--- src/rtl/cipher_pkg.sv ---
// Shared constants and types for the Caesar stream cipher blocks.
package cipher_pkg;

   localparam int KEY_W_DEFAULT = 3;

   localparam logic [7:0] ALPHA_LEN = 8'd26;
   localparam logic [7:0] ASCII_UA  = 8'd65;
   localparam logic [7:0] ASCII_UZ  = 8'd90;
   localparam logic [7:0] ASCII_LA  = 8'd97;
   localparam logic [7:0] ASCII_LZ  = 8'd122;

   typedef enum logic [1:0] {
      IDLE  = 2'd0,
      RUN   = 2'd1,
      DRAIN = 2'd2
   } state_t;

endpackage

--- src/rtl/caesar_shift_dec.sv ---
// Combinational Caesar decode of one byte: letters shifted back modulo 26,
// everything else passed through. Shift must stay below 26.
module caesar_shift_dec
   import cipher_pkg::*;
#(
   parameter int KEY_W = KEY_W_DEFAULT
) (
   input  logic [7:0]       in_byte,
   input  logic [KEY_W-1:0] shift,
   output logic [7:0]       out_byte
);

   logic [8:0] diff_s;

   // Subtract the shift and fold letters that fell below their base back by 26
   always_comb begin
      diff_s   = {1'b0, in_byte} - 9'(shift);
      out_byte = in_byte;
      if (in_byte >= ASCII_UA && in_byte <= ASCII_UZ) begin
         if (diff_s < {1'b0, ASCII_UA}) begin
            out_byte = 8'(diff_s + 9'(ALPHA_LEN));
         end else begin
            out_byte = diff_s[7:0];
         end
      end else if (in_byte >= ASCII_LA && in_byte <= ASCII_LZ) begin
         if (diff_s < {1'b0, ASCII_LA}) begin
            out_byte = 8'(diff_s + 9'(ALPHA_LEN));
         end else begin
            out_byte = diff_s[7:0];
         end
      end else begin
         out_byte = in_byte;
      end
   end

endmodule

--- src/rtl/caesar_stream_dec.sv ---
// Streaming Caesar decoder with key-change drain and small output FIFO.
// Optional rolling shift: define CAESAR_ROLLING_KEY_EN.
module caesar_stream_dec
   import cipher_pkg::*;
#(
   parameter int KEY_W      = KEY_W_DEFAULT,
   parameter int FIFO_DEPTH = 2,
   parameter int CNT_W      = 16
) (
   input  logic             clk,
   input  logic             rst_n,
   input  logic             key_load,
   input  logic [KEY_W-1:0] key_in,
   input  logic             in_valid,
   input  logic [7:0]       in_data,
   output logic             in_ready,
   output logic             out_valid,
   output logic [7:0]       out_data,
   input  logic             out_ready,
   output logic [CNT_W-1:0] byte_count,
   output logic             busy
);

   localparam int PTR_W = (FIFO_DEPTH > 1) ? $clog2(FIFO_DEPTH) : 1;
   localparam int OCC_W = $clog2(FIFO_DEPTH + 1);

   state_t           state_r, state_nxt_s;
   logic [KEY_W-1:0] key_r, pending_r, pend_nxt_s, apply_key_s, shift_s;
   logic             apply_s, in_ready_s, accept_s, pop_s;
   logic             fifo_full_s, fifo_empty_s;
   logic [7:0]       dec_byte_s;
   logic [7:0]       mem_r [FIFO_DEPTH];
   logic [PTR_W-1:0] wr_ptr_r, rd_ptr_r;
   logic [OCC_W-1:0] occ_r;
   logic [CNT_W-1:0] byte_count_r;

   assign fifo_full_s  = (occ_r == OCC_W'(FIFO_DEPTH));
   assign fifo_empty_s = (occ_r == {OCC_W{1'b0}});
   assign accept_s     = in_valid & in_ready_s;
   assign pop_s        = !fifo_empty_s & out_ready;

   assign in_ready   = in_ready_s;
   assign out_valid  = !fifo_empty_s;
   assign out_data   = mem_r[rd_ptr_r];
   assign byte_count = byte_count_r;
   assign busy       = (state_r != IDLE) || !fifo_empty_s;

   // State register
   always_ff @(posedge clk or negedge rst_n) begin
      if (!rst_n) begin
         state_r <= IDLE;
      end else begin
         state_r <= state_nxt_s;
      end
   end

   // Next state, handshake and key-apply decisions
   always_comb begin
      state_nxt_s = state_r;
      in_ready_s  = 1'b0;
      apply_s     = 1'b0;
      apply_key_s = key_r;
      pend_nxt_s  = pending_r;
      case (state_r)
         IDLE: begin
            if (key_load) begin
               apply_s     = 1'b1;
               apply_key_s = key_in;
               state_nxt_s = RUN;
            end else begin
               state_nxt_s = IDLE;
            end
         end
         RUN: begin
            in_ready_s = !fifo_full_s;
            if (key_load) begin
               pend_nxt_s  = key_in;
               state_nxt_s = DRAIN;
            end else begin
               state_nxt_s = RUN;
            end
         end
         DRAIN: begin
            if (key_load) begin
               pend_nxt_s = key_in;
            end else begin
               pend_nxt_s = pending_r;
            end
            // A key_load landing on the empty cycle wins over the older pending key
            if (fifo_empty_s) begin
               apply_s     = 1'b1;
               apply_key_s = pend_nxt_s;
               state_nxt_s = RUN;
            end else begin
               state_nxt_s = DRAIN;
            end
         end
         default: begin
            state_nxt_s = IDLE;
         end
      endcase
   end

   // Base key, pending key and accepted-byte counter
   always_ff @(posedge clk or negedge rst_n) begin
      if (!rst_n) begin
         key_r        <= {KEY_W{1'b0}};
         pending_r    <= {KEY_W{1'b0}};
         byte_count_r <= {CNT_W{1'b0}};
      end else begin
         pending_r <= pend_nxt_s;
         if (apply_s) begin
            key_r        <= apply_key_s;
            byte_count_r <= {CNT_W{1'b0}};
         end else if (accept_s && (byte_count_r != {CNT_W{1'b1}})) begin
            byte_count_r <= byte_count_r + CNT_W'(1'b1);
         end else begin
            byte_count_r <= byte_count_r;
         end
      end
   end

`ifdef CAESAR_ROLLING_KEY_EN
   logic [KEY_W-1:0] shift_r;

   // Rolling shift: reload on key apply, advance (wrapping) per accepted byte
   always_ff @(posedge clk or negedge rst_n) begin
      if (!rst_n) begin
         shift_r <= {KEY_W{1'b0}};
      end else if (apply_s) begin
         shift_r <= apply_key_s;
      end else if (accept_s) begin
         shift_r <= shift_r + KEY_W'(1'b1);
      end else begin
         shift_r <= shift_r;
      end
   end

   assign shift_s = shift_r;
`else
   assign shift_s = key_r;
`endif

   caesar_shift_dec #(
      .KEY_W (KEY_W)
   ) u_shift_dec (
      .in_byte  (in_data),
      .shift    (shift_s),
      .out_byte (dec_byte_s)
   );

   // Output FIFO storage, pointers and occupancy
   always_ff @(posedge clk or negedge rst_n) begin
      if (!rst_n) begin
         for (int i = 0; i < FIFO_DEPTH; i++) begin
            mem_r[i] <= 8'd0;
         end
         wr_ptr_r <= {PTR_W{1'b0}};
         rd_ptr_r <= {PTR_W{1'b0}};
         occ_r    <= {OCC_W{1'b0}};
      end else begin
         if (accept_s) begin
            mem_r[wr_ptr_r] <= dec_byte_s;
            wr_ptr_r        <= wr_ptr_r + PTR_W'(1'b1);
         end else begin
            wr_ptr_r <= wr_ptr_r;
         end
         if (pop_s) begin
            rd_ptr_r <= rd_ptr_r + PTR_W'(1'b1);
         end else begin
            rd_ptr_r <= rd_ptr_r;
         end
         case ({accept_s, pop_s})
            2'b10:   occ_r <= occ_r + OCC_W'(1'b1);
            2'b01:   occ_r <= occ_r - OCC_W'(1'b1);
            default: occ_r <= occ_r;
         endcase
      end
   end

endmodule

--- config.mk ---
export PLATFORM = ihp-sg13g2
export DESIGN_NAME = caesar_stream_dec
export DESIGN_NICKNAME = d
export VERILOG_FILES = /design/src/rtl/cipher_pkg.sv /design/src/rtl/caesar_shift_dec.sv /design/src/rtl/caesar_stream_dec.sv
export SDC_FILE = /design/constraint.sdc
export NUM_CORES = 1
export LEC_CHECK = 0
export ABC_AREA = 1
export ABC_CLOCK_PERIOD_IN_PS = 1550
export BUFFER_PORTS_ARGS = -buffer_cell sg13g2_buf_1
export CORE_UTILIZATION = 52
export DETAILED_ROUTE_END_ITERATION = 10
export GPL_ROUTABILITY_DRIVEN = 0
export PLACE_DENSITY = 0.75
export SLEW_MARGIN = 20
export SYNTH_ARGS = -nofsm -noshare
export SYNTH_HDL_FRONTEND = slang
export SYNTH_HIERARCHICAL = 1
export SYNTH_SLANG_ARGS = --single-unit
--- constraint.sdc ---
create_clock -name clk -period 1.55 [get_ports clk]
set_input_delay 0 -clock clk [delete_from_list [all_inputs] [get_ports clk]]
set_output_delay 0 -clock clk [all_outputs]
set_load 0.005 [all_outputs]
==> results of run 1 <==
through the flow:
stage	power [uW]	hold slack, ps	worst slack (ps)	util
after global routing	4150	3.59	-110	0.623
final	3890	17.1	28.9	0.623
after floorplan	2980	97.0	-9.23	-
after global placement	3240	221	86.0	0.576
after CTS	3780	11.4	30.7	0.600
after detailed placement	3280	223	43.2	0.576
synth_stat cells, drive strengths merged:
| library cell | number | area (um^2) |
|---|---|---|
| nand2 | 98 | 762 |
| xor2 | 3 | 43.5 |
| nand3b | 1 | 12.7 |
| o21ai | 25 | 227 |
| nand4 | 8 | 87.1 |
| buf | 12 | 136 |
| dfrbpq | 44 | 2160 |
| nand3 | 20 | 181 |
| nor2 | 30 | 229 |
| a21oi | 19 | 183 |
| inv | 58 | 337 |
| nor4 | 1 | 10.9 |
| xnor2 | 10 | 145 |
| a22oi | 4 | 43.4 |
| nor2b | 4 | 43.5 |
| nand2b | 2 | 18.1 |
| mux2 | 9 | 163 |
| nor3 | 8 | 94.3 |
where the power goes:
part	internal [uW]	switching [uW]	total, uW
Sequential	2030	128	2150
Clock	243	259	502
Combinational	549	687	1240
registers in the layout (all words and copies together), names as in the netlist:
register    flops
byte_count     16
key_r           3
mem_r          16
occ_r           2
pending_r       3
rd_ptr_r        1
state_r         2
wr_ptr_r        1
per-layer routing:
metal | track usage | up-vias | wire [um]
Metal5 | 0 | - | 0
Metal1 | - | 1343 | -
Metal2 | 0.180 | 1055 | 4850
Metal3 | 0.107 | 61 | 3560
Metal4 | 0 | 0 | 293
layout by cell type (no fill, tap or decap):
master,Yosys,final
a21oi_1,17,17
a21oi_2,2,2
a22oi_1,4,4
buf_1,7,83
buf_2,1,3
buf_4,2,10
buf_8,2,2
dfrbpq_1,44,38
dfrbpq_2,0,6
dlygate4sd3_1,0,3
inv_1,50,51
inv_2,6,9
inv_4,2,2
mux2_1,9,9
nand2_1,84,76
nand2_2,14,22
nand2b_1,2,2
nand3_1,20,20
nand3b_1,1,1
nand4_1,8,8
nor2_1,27,25
nor2_2,3,5
nor2b_1,2,2
nor2b_2,2,2
nor3_1,5,5
nor3_2,3,3
nor4_1,1,1
o21ai_1,25,25
xnor2_1,10,10
xor2_1,3,3
final timing paths:
kind	start	to	slack (ps)
hold / removal	rst_n	byte_count[10]$_DFFE_PN0P_	20
min in group clk	in_data[7]	mem_r[15]$_DFFE_PN0P_	20
max in group asynchronous	rst_n	byte_count[5]$_DFFE_PN0P_	1050
setup / recovery	byte_count[3]$_DFFE_PN0P_	byte_count[13]$_DFFE_PN0P_	30
hold reg to reg	mem_r[6]$_DFFE_PN0P_	mem_r[6]$_DFFE_PN0P_	290
setup reg to reg	byte_count[3]$_DFFE_PN0P_	byte_count[13]$_DFFE_PN0P_	30
logic make-up (layout without fill, tap and decap cells):
kind of cell,Yosys count,after routing,synth area share
simple gates,172,172,0.295
xor+xnor,13,13,0.0387
compound gates,48,48,0.0930
flops,44,44,0.442
buf+inv,70,163,0.0972
mux,9,9,0.0335
final cells by class:
cell class | instances | area, um^2 | area share
multi-input combinational | 242 | 2280 | 0.401
sequential | 44 | 2170 | 0.381
timing repair buffer | 89 | 719 | 0.126
inverter | 58 | 343 | 0.0603
clock buffer | 12 | 152 | 0.0268
clock inverter | 4 | 21.8 | 0.00383
critical path: cells and delay by family (launching register included):
| kind | cells | cell delay, ps |
|---|---|---|
| AND/OR/NAND/NOR | 9 | 1040 |
| flip-flops | 1 | 190 |
| buffers and inverters | 2 | 160 |
repair_timing:
item,CTS,global route
setup endpoints to repair,0,23
endpoints found under the hold margin,3,0
setup buffers,0,16
hold buffers,3,0
resized for setup,0,25
==> results.yml, run 1 <==
cells_and_area:
  nFillCells: 491
  final_cell_count_no_fill: 449
  diodes: 0
  finalInstanceArea_um2: 5680
  area_growth_syn_to_layout_pct: 16.6
  num-nets-final: 460
  layout-drive-gt1-share: 0.147
clocking:
  cts_root_buf: "buf_4"
  cts_buffers: 9
  cts_tree: "built"
  cts_num_sinks: 44
  htreeDepth: 3
  clock_latency_ps: 230
  cts.clk_slew.worst_paths_ps: 50
  cts_max_path_buffers: 2
drt:
  drt_iter0_markers: 170
  routed_wl_um: 8700
  wire_per_inst_um: 19.4
  vias_per_cell: 5.48
  ant_nets: 0
  drc: 0
  vias: 2459
  dr.pass1.iters: 4
placement:
  dp_hpwl_um: 6660
  port_buffers: 42
  placed_cell_area_um2: 5250
  dpl.cell_count: 414
critical_path:
  critPathMostFrequentCell: "nor3_2"
  crit_required_ps: 1660
  path_cells: "inv_1, nor3_2, nand4_1, nor3_2, nand4_1, nor3_2, nand3_1, nand2_2, buf_2, nand3_1, nand2_1"
  reg2reg_depth: 11
  cpPeakStageDelay_ps: 190
  criticalPathCategory: "register to register"
  path_max_fanout: 8
  worstSetupStartpointType: "register"
  end_kind: "register"
  critPathSlowestCell: "dfrbpq_2"
  crit_arrival_ps: 1640
timing:
  clock.fmax_mhz: 657
  worst_slew_pin_slew_ps: 238
  slew_violations: 0
  period_needed_ps: 1520
  drv_fanout: 0
  finalHoldViolCount: 0
  tns_ps: 0
  skew_ps: 7.47
  setup_viol: 0
  maxSlewHeadroom: 0.905
  period_share: 0.981
  rsz0062_at_grt: "yes"
global_routing:
  grt_pass1_vias: 2448
  track_usage: 0.0693
  grt_max_degree: 9
  grt_antenna_before_repair: 0
  grt_pass1_wl_um: 13900
  grt.overflow.total: 0
floorplan:
  core_um2: 9120
  dieArea_um2: 17400
  rows: 25
  die_w_um: 132
  ios: 43
  nWellTaps: 0
  start_util: 0.535
  die_height_um: 132
job:
  cap_viol_max_count: 0
logic_synthesis:
  synthesis.nets: 372
  ys_types: 28
  postSynthCellCount: 356
  yosys_warnings: 4
  yosysSeqAreaShare: 0.442
  synth.ff_latch_count: 44
  syn-cell-area_um2: 4870
  syn_area_per_cell_um2: 13.7
power_and_ir_drop:
  ir_drop_v: 0.0128
  power_density_nw_per_um2: 685
  p_leak_uw: 0.241
min_path:
  hold_class: "input pin to asynchronous set/reset pin"
run_status:
  outcome: "finished clean"
Note: power is estimated with default switching activity, not from simulation.
==> inputs of run 2 (changes only) <==
--- a/config.mk
+++ b/config.mk
@@ -11,7 +11,9 @@
 export CORE_UTILIZATION = 52
 export DETAILED_ROUTE_END_ITERATION = 10
 export GPL_ROUTABILITY_DRIVEN = 0
+export HOLD_SLACK_MARGIN = 0.06
 export PLACE_DENSITY = 0.75
+export REMOVE_ABC_BUFFERS = 1
 export SLEW_MARGIN = 20
 export SYNTH_ARGS = -nofsm -noshare
 export SYNTH_HDL_FRONTEND = slang
==> run 2 against run 1 <==
Final cell count grew 2.4%. Clock power down 7.4%. Power shrank 2.0%. Sequential cell count unchanged. Worst hold slack gained 73 ps. Sequential power is essentially flat. Wire length fell by 2.5%. Fmax is 1.0% lower. Via count is 1.3% higher. Register-to-register slack worse by 20 ps. Cell area grew 1.8%. Critical endpoint is now byte_count[10]$_DFFE_PN0P_. Largest cell class unchanged. Highest routed layer unchanged.
==> results.yml, run 2 (same netlist as run 1, synthesis figures left out) <==
power_and_ir_drop:
  seq_power_share: 0.563
  internal_power_uw: 2780
  comb_power_share: 0.315
  p_leak_uw: 0.234
  switching_share: 0.271
  ir_drop_v: 0.00813
  p_switching_uw: 1040
  power_density_nw_per_um2: 660
  power.share.clock: 0.122
global_routing:
  grt_pass1_vias: 2446
  grt_antenna_before_repair: 0
  track_usage: 0.0686
  grt_pass1_wl_um: 13800
  grt.overflow.total: 0
  grt_max_degree: 9
drt:
  dr.pass1.iters: 5
  wire_per_inst_um: 18.4
  drt_iter0_markers: 142
  routed_wl_um: 8480
  vias_per_cell: 5.42
  ant_nets: 0
  drc: 0
  vias: 2492
critical_path:
  worstSetupStartpointType: "register"
  path_max_fanout: 7
  end_kind: "register"
  crit_arrival_ps: 1650
  criticalPathCategory: "register to register"
  crit_required_ps: 1670
cells_and_area:
  num-nets-final: 474
  layout-drive-gt1-share: 0.133
  final_cell_mix: "buf_1, nand2_1, inv_1, dfrbpq_1, nor2_1"
  final_common_cell: "buf_1"
  finalInstanceArea_um2: 5780
  area_growth_syn_to_layout_pct: 18.7
  post-route-util: 0.634
  diodes: 0
  final_cell_count_no_fill: 460
clocking:
  cts_num_sinks: 44
  cts.clk_slew.worst_paths_ps: 40
  clock_latency_ps: 230
  cts_buffers: 9
  cts_root_buf: "buf_4"
  cts_tree: "built"
  htreeDepth: 3
  cts_max_path_buffers: 2
floorplan:
  dieArea_um2: 17400
  ios: 43
  start_util: 0.535
  nWellTaps: 0
  core_um2: 9120
  die_height_um: 132
  die_w_um: 132
  rows: 25
placement:
  dp_slack_ps: -63.5
  dpl.cell_count: 413
  placed_cell_area_um2: 5260
  dp_hpwl_um: 6620
  port_buffers: 42
timing:
  slew_violations: 0
  finalHoldViolCount: 0
  period_needed_ps: 1540
  clock.fmax_mhz: 651
  skew_ps: 3.05
  rsz0062_at_grt: "yes"
  maxSlewHeadroom: 0.875
  drv_fanout: 0
  period_share: 0.991
  layout_setup_ws_ps: 13.6
  tns_ps: 0
  worst_slew_pin_slew_ps: 314
  setup_viol: 0
job:
  cap_viol_max_count: 0
min_path:
  hold_class: "input pin to register"
run_status:
  outcome: "finished clean"
[run 2: changes by cell type in the layout (fill, tap and decap cells not counted), sizes merged]
| cell | before | now |
|---|---|---|
| dlygate4sd3 | 3 | 8 |
| buf | 98 | 104 |
[run 2: cell type report]
cell class	count	area (um^2)
Timing Repair Buffer	103	844
Sequential cell	44	2160
Multi-Input combinational cell	242	2280
Fill cell	490	3330
Clock buffer	9	131
Clock inverter	4	21.8
Inverter	58	341
[run 2: routing by layer]
layer,track usage,share of wire,wire [um]
Metal5,0,0,0
Metal3,0.104,0.42,3580
Metal4,0,0.021,178
Metal2,0.180,0.56,4720
[run 2: final timing paths]
path	from	end	slack, ps	cells after the start
min in group asynchronous	rst_n	byte_count[10]$_DFFE_PN0P_	340	2
min	key_load	state_r[0]$_DFF_PN0_	90	3
max in group asynchronous	rst_n	mem_r[1]$_DFFE_PN0P_	650	5
min reg2reg	rd_ptr_r$_DFFE_PN0P_	rd_ptr_r$_DFFE_PN0P_	290	1
max reg2reg	byte_count[0]$_DFFE_PN0P_	byte_count[10]$_DFFE_PN0P_	10	12
max	byte_count[0]$_DFFE_PN0P_	byte_count[10]$_DFFE_PN0P_	10	12
[run 2: power by group through the flow]
| stage | clock network, uW | registers, uW | logic, uW |
|---|---|---|---|
| 2_1_floorplan | 0 | 2150 | 761 |
| 3_3_place_gp | 0 | 2160 | 1080 |
| 3_5_place_dp | 0 | 2170 | 1110 |
| 4_1_cts | 477 | 2150 | 1130 |
| 5_1_grt | 521 | 2180 | 1360 |
| 6_report | 465 | 2150 | 1200 |
[run 2: metrics by stage]
stage               power, uW  hold WS (ps)
floorplan                2910          81.8
global placement         3240           211
detailed placement       3270           212
CTS                      3760          81.2
global route             4060           105
finish                   3820          89.8
[run 2: critical path, cell delays in order, from the launching register on]
cell	delay [ps]
dfrbpq_2	200
nand2_2	70
nor3_2	90
nand4_1	170
nor3_2	110
nand4_1	180
nor3_2	120
nand3_1	140
nand2_2	90
buf_2	100
nand2_2	80
nand2_1	50
nand2_1	40
[run 2: what timing repair did]
action                                  in CTS  in global routing
endpoints found under the hold margin       14                  0
hold buffers                                 8                  0
cloned                                       0                  0
gates resized for setup                      3                 14
setup buffers                               10                 16
endpoints found under the setup margin      12                 24
pin swaps                                    2                 14
==> inputs of run 3 (changes only) <==
--- a/config.mk
+++ b/config.mk
@@ -13,6 +13,7 @@
 export GPL_ROUTABILITY_DRIVEN = 0
 export HOLD_SLACK_MARGIN = 0.06
 export PLACE_DENSITY = 0.75
+export RECOVER_POWER = 50
 export REMOVE_ABC_BUFFERS = 1
 export SLEW_MARGIN = 20
 export SYNTH_ARGS = -nofsm -noshare
==> run 3 against run 2 <==
Sequential share of layout area rose by 0.11 points. Worst hold slack improved by 1.3 ps. Sequential power barely moved. Critical path depth did not move. Setup slack got worse by 3.1 ps.
==> results.yml, run 3 (same netlist as run 1, synthesis figures left out) <==
timing:
  clock.fmax_mhz: 650
  skew_ps: 2.92
  rsz0062_at_grt: "yes"
  period_needed_ps: 1540
  worst_slew_pin_slew_ps: 314
  setup_viol: 0
  drv_fanout: 0
  finalHoldViolCount: 0
  period_share: 0.993
  holdWs_ps: 91.1
  slew_violations: 0
  maxSlewHeadroom: 0.875
cells_and_area:
  area_growth_syn_to_layout_pct: 18.4
  num-nets-final: 474
  finalInstanceArea_um2: 5770
  post-route-util: 0.633
  regArea_um2: 2160
  final_common_cell: "buf_1"
  final_cell_mix: "buf_1, nand2_1, inv_1, dfrbpq_1, nor2_1"
  multiInputGateArea_um2: 2280
  nFillCells: 492
  layout-drive-gt1-share: 0.130
  diodes: 0
critical_path:
  cpPeakStageDelay_ps: 200
  criticalPathCategory: "register to register"
  worstSetupStartpointType: "register"
  r2r_start: "byte_count[0]$_DFFE_PN0P_"
  end_kind: "register"
  path_max_fanout: 7
  critical-path-top-delay-family: "simple AND/OR/NAND/NOR gates"
  r2r-end: "byte_count[10]$_DFFE_PN0P_"
  crit_arrival_ps: 1650
  path_cells: "nand2_2, nor3_2, nand4_1, nor3_2, nand4_1, nor3_2, nand3_1, nand2_2, buf_2, nand2_2, nand2_1, nand2_1"
  crit_required_ps: 1660
  r2r_slack_ps: 10
  critPathSlowestCell: "dfrbpq_2"
  reg2reg_depth: 12
  path_buf_inv: 1
placement:
  port_buffers: 42
  dp_hpwl_um: 6620
  placed_cell_area_um2: 5260
drt:
  dr.pass1.iters: 5
  drt_iter0_markers: 136
  drc: 0
  wire_per_inst_um: 18.4
  wl_metal4_um: 186
  routed_wl_um: 8470
  vias: 2499
  wl_metal2_um: 4700
  wl_metal3_um: 3580
  ant_nets: 0
  vias_per_cell: 5.43
global_routing:
  grt_pass1_wl_um: 13800
  grt.overflow.total: 0
  grt_max_degree: 9
  track_usage: 0.0686
  grt_pass1_vias: 2446
  grt_antenna_before_repair: 0
power_and_ir_drop:
  p_leak_uw: 0.235
  total_power_uw: 3810
  ir_drop_v: 0.00812
  power_density_nw_per_um2: 660
run_status:
  outcome: "finished clean"
clocking:
  cts_buffers: 9
  clock_latency_ps: 230
  cts_num_sinks: 44
  cts_tree: "built"
  cts.clk_slew.worst_paths_ps: 40
  htreeDepth: 3
  cts_root_buf: "buf_4"
  cts_max_path_buffers: 2
min_path:
  hold_end: "state_r[0]$_DFF_PN0_"
  hold_class: "input pin to register"
  whs_path_depth: 3
  worstHoldStart: "key_load"
floorplan:
  die_w_um: 132
  ios: 43
  die_height_um: 132
  core_um2: 9120
  start_util: 0.535
  dieArea_um2: 17400
  rows: 25
  nWellTaps: 0
job:
  cap_viol_max_count: 0
run 3: changes by cell type in the layout (fill, tap and decap cells not counted):
cell | before | now
buf_1 | 90 | 91
buf_8 | 1 | 0
run 3: worst max path at each step:
| stage | from | to | depth (start not counted) |
|---|---|---|---|
| floorplan | byte_count[0]$_DFFE_PN0P_ | byte_count[10]$_DFFE_PN0P_ | 11 |
| global placement | byte_count[0]$_DFFE_PN0P_ | byte_count[8]$_DFFE_PN0P_ | 11 |
| detailed placement | byte_count[0]$_DFFE_PN0P_ | byte_count[4]$_DFFE_PN0P_ | 11 |
| CTS | byte_count[0]$_DFFE_PN0P_ | byte_count[3]$_DFFE_PN0P_ | 11 |
| global route | byte_count[0]$_DFFE_PN0P_ | byte_count[3]$_DFFE_PN0P_ | 11 |
| finish | byte_count[0]$_DFFE_PN0P_ | byte_count[10]$_DFFE_PN0P_ | 12 |
run 3: final cells by class:
class,instances,area share
Clock buffer,9,0.0226
Sequential cell,44,0.375
Clock inverter,4,0.00377
Multi-Input combinational cell,242,0.396
Inverter,58,0.0591
Timing Repair Buffer,103,0.143
run 3: worst min-delay path, delay by kind of cell:
kind	cells	cell delay [ps]
AOI/OAI and AO/OA	1	80
buffers and inverters	2	200
run 3: timing repair:
| item | 4_1_cts | 5_1_grt |
|---|---|---|
| gates resized for setup | 3 | 14 |
| hold buffers | 8 | 0 |
| pin swaps | 2 | 14 |
| setup buffers | 10 | 16 |
| setup endpoints to repair | 12 | 24 |
| endpoints found under the hold margin | 14 | 0 |
run 3: per-stage QoR:
step / TNS, ps / setup slack (ps) / std cells
2_1_floorplan: -2530 / -221 / 344
3_3_place_gp: 0 / 66.4 / 413
3_5_place_dp: -558 / -63.5 / 413
4_1_cts: -4.07 / -4.07 / 444
5_1_grt: -1600 / -119 / 460
6_report: 0 / 10.4 / 460
run 3: report_power, final:
group / total [uW] / switching [uW] / internal (uW)
Combinational: 1200 / 666 / 532
Sequential: 2150 / 123 / 2030
Clock: 462 / 241 / 221
Total: 3810 / 1030 / 2780
run 3: metal layers:
metal	track usage	part of all wire	up-vias
Metal5	0	0	-
Metal4	0	0.022	0
Metal3	0.104	0.42	53
Metal2	0.180	0.56	1083
Metal1	-	-	1363
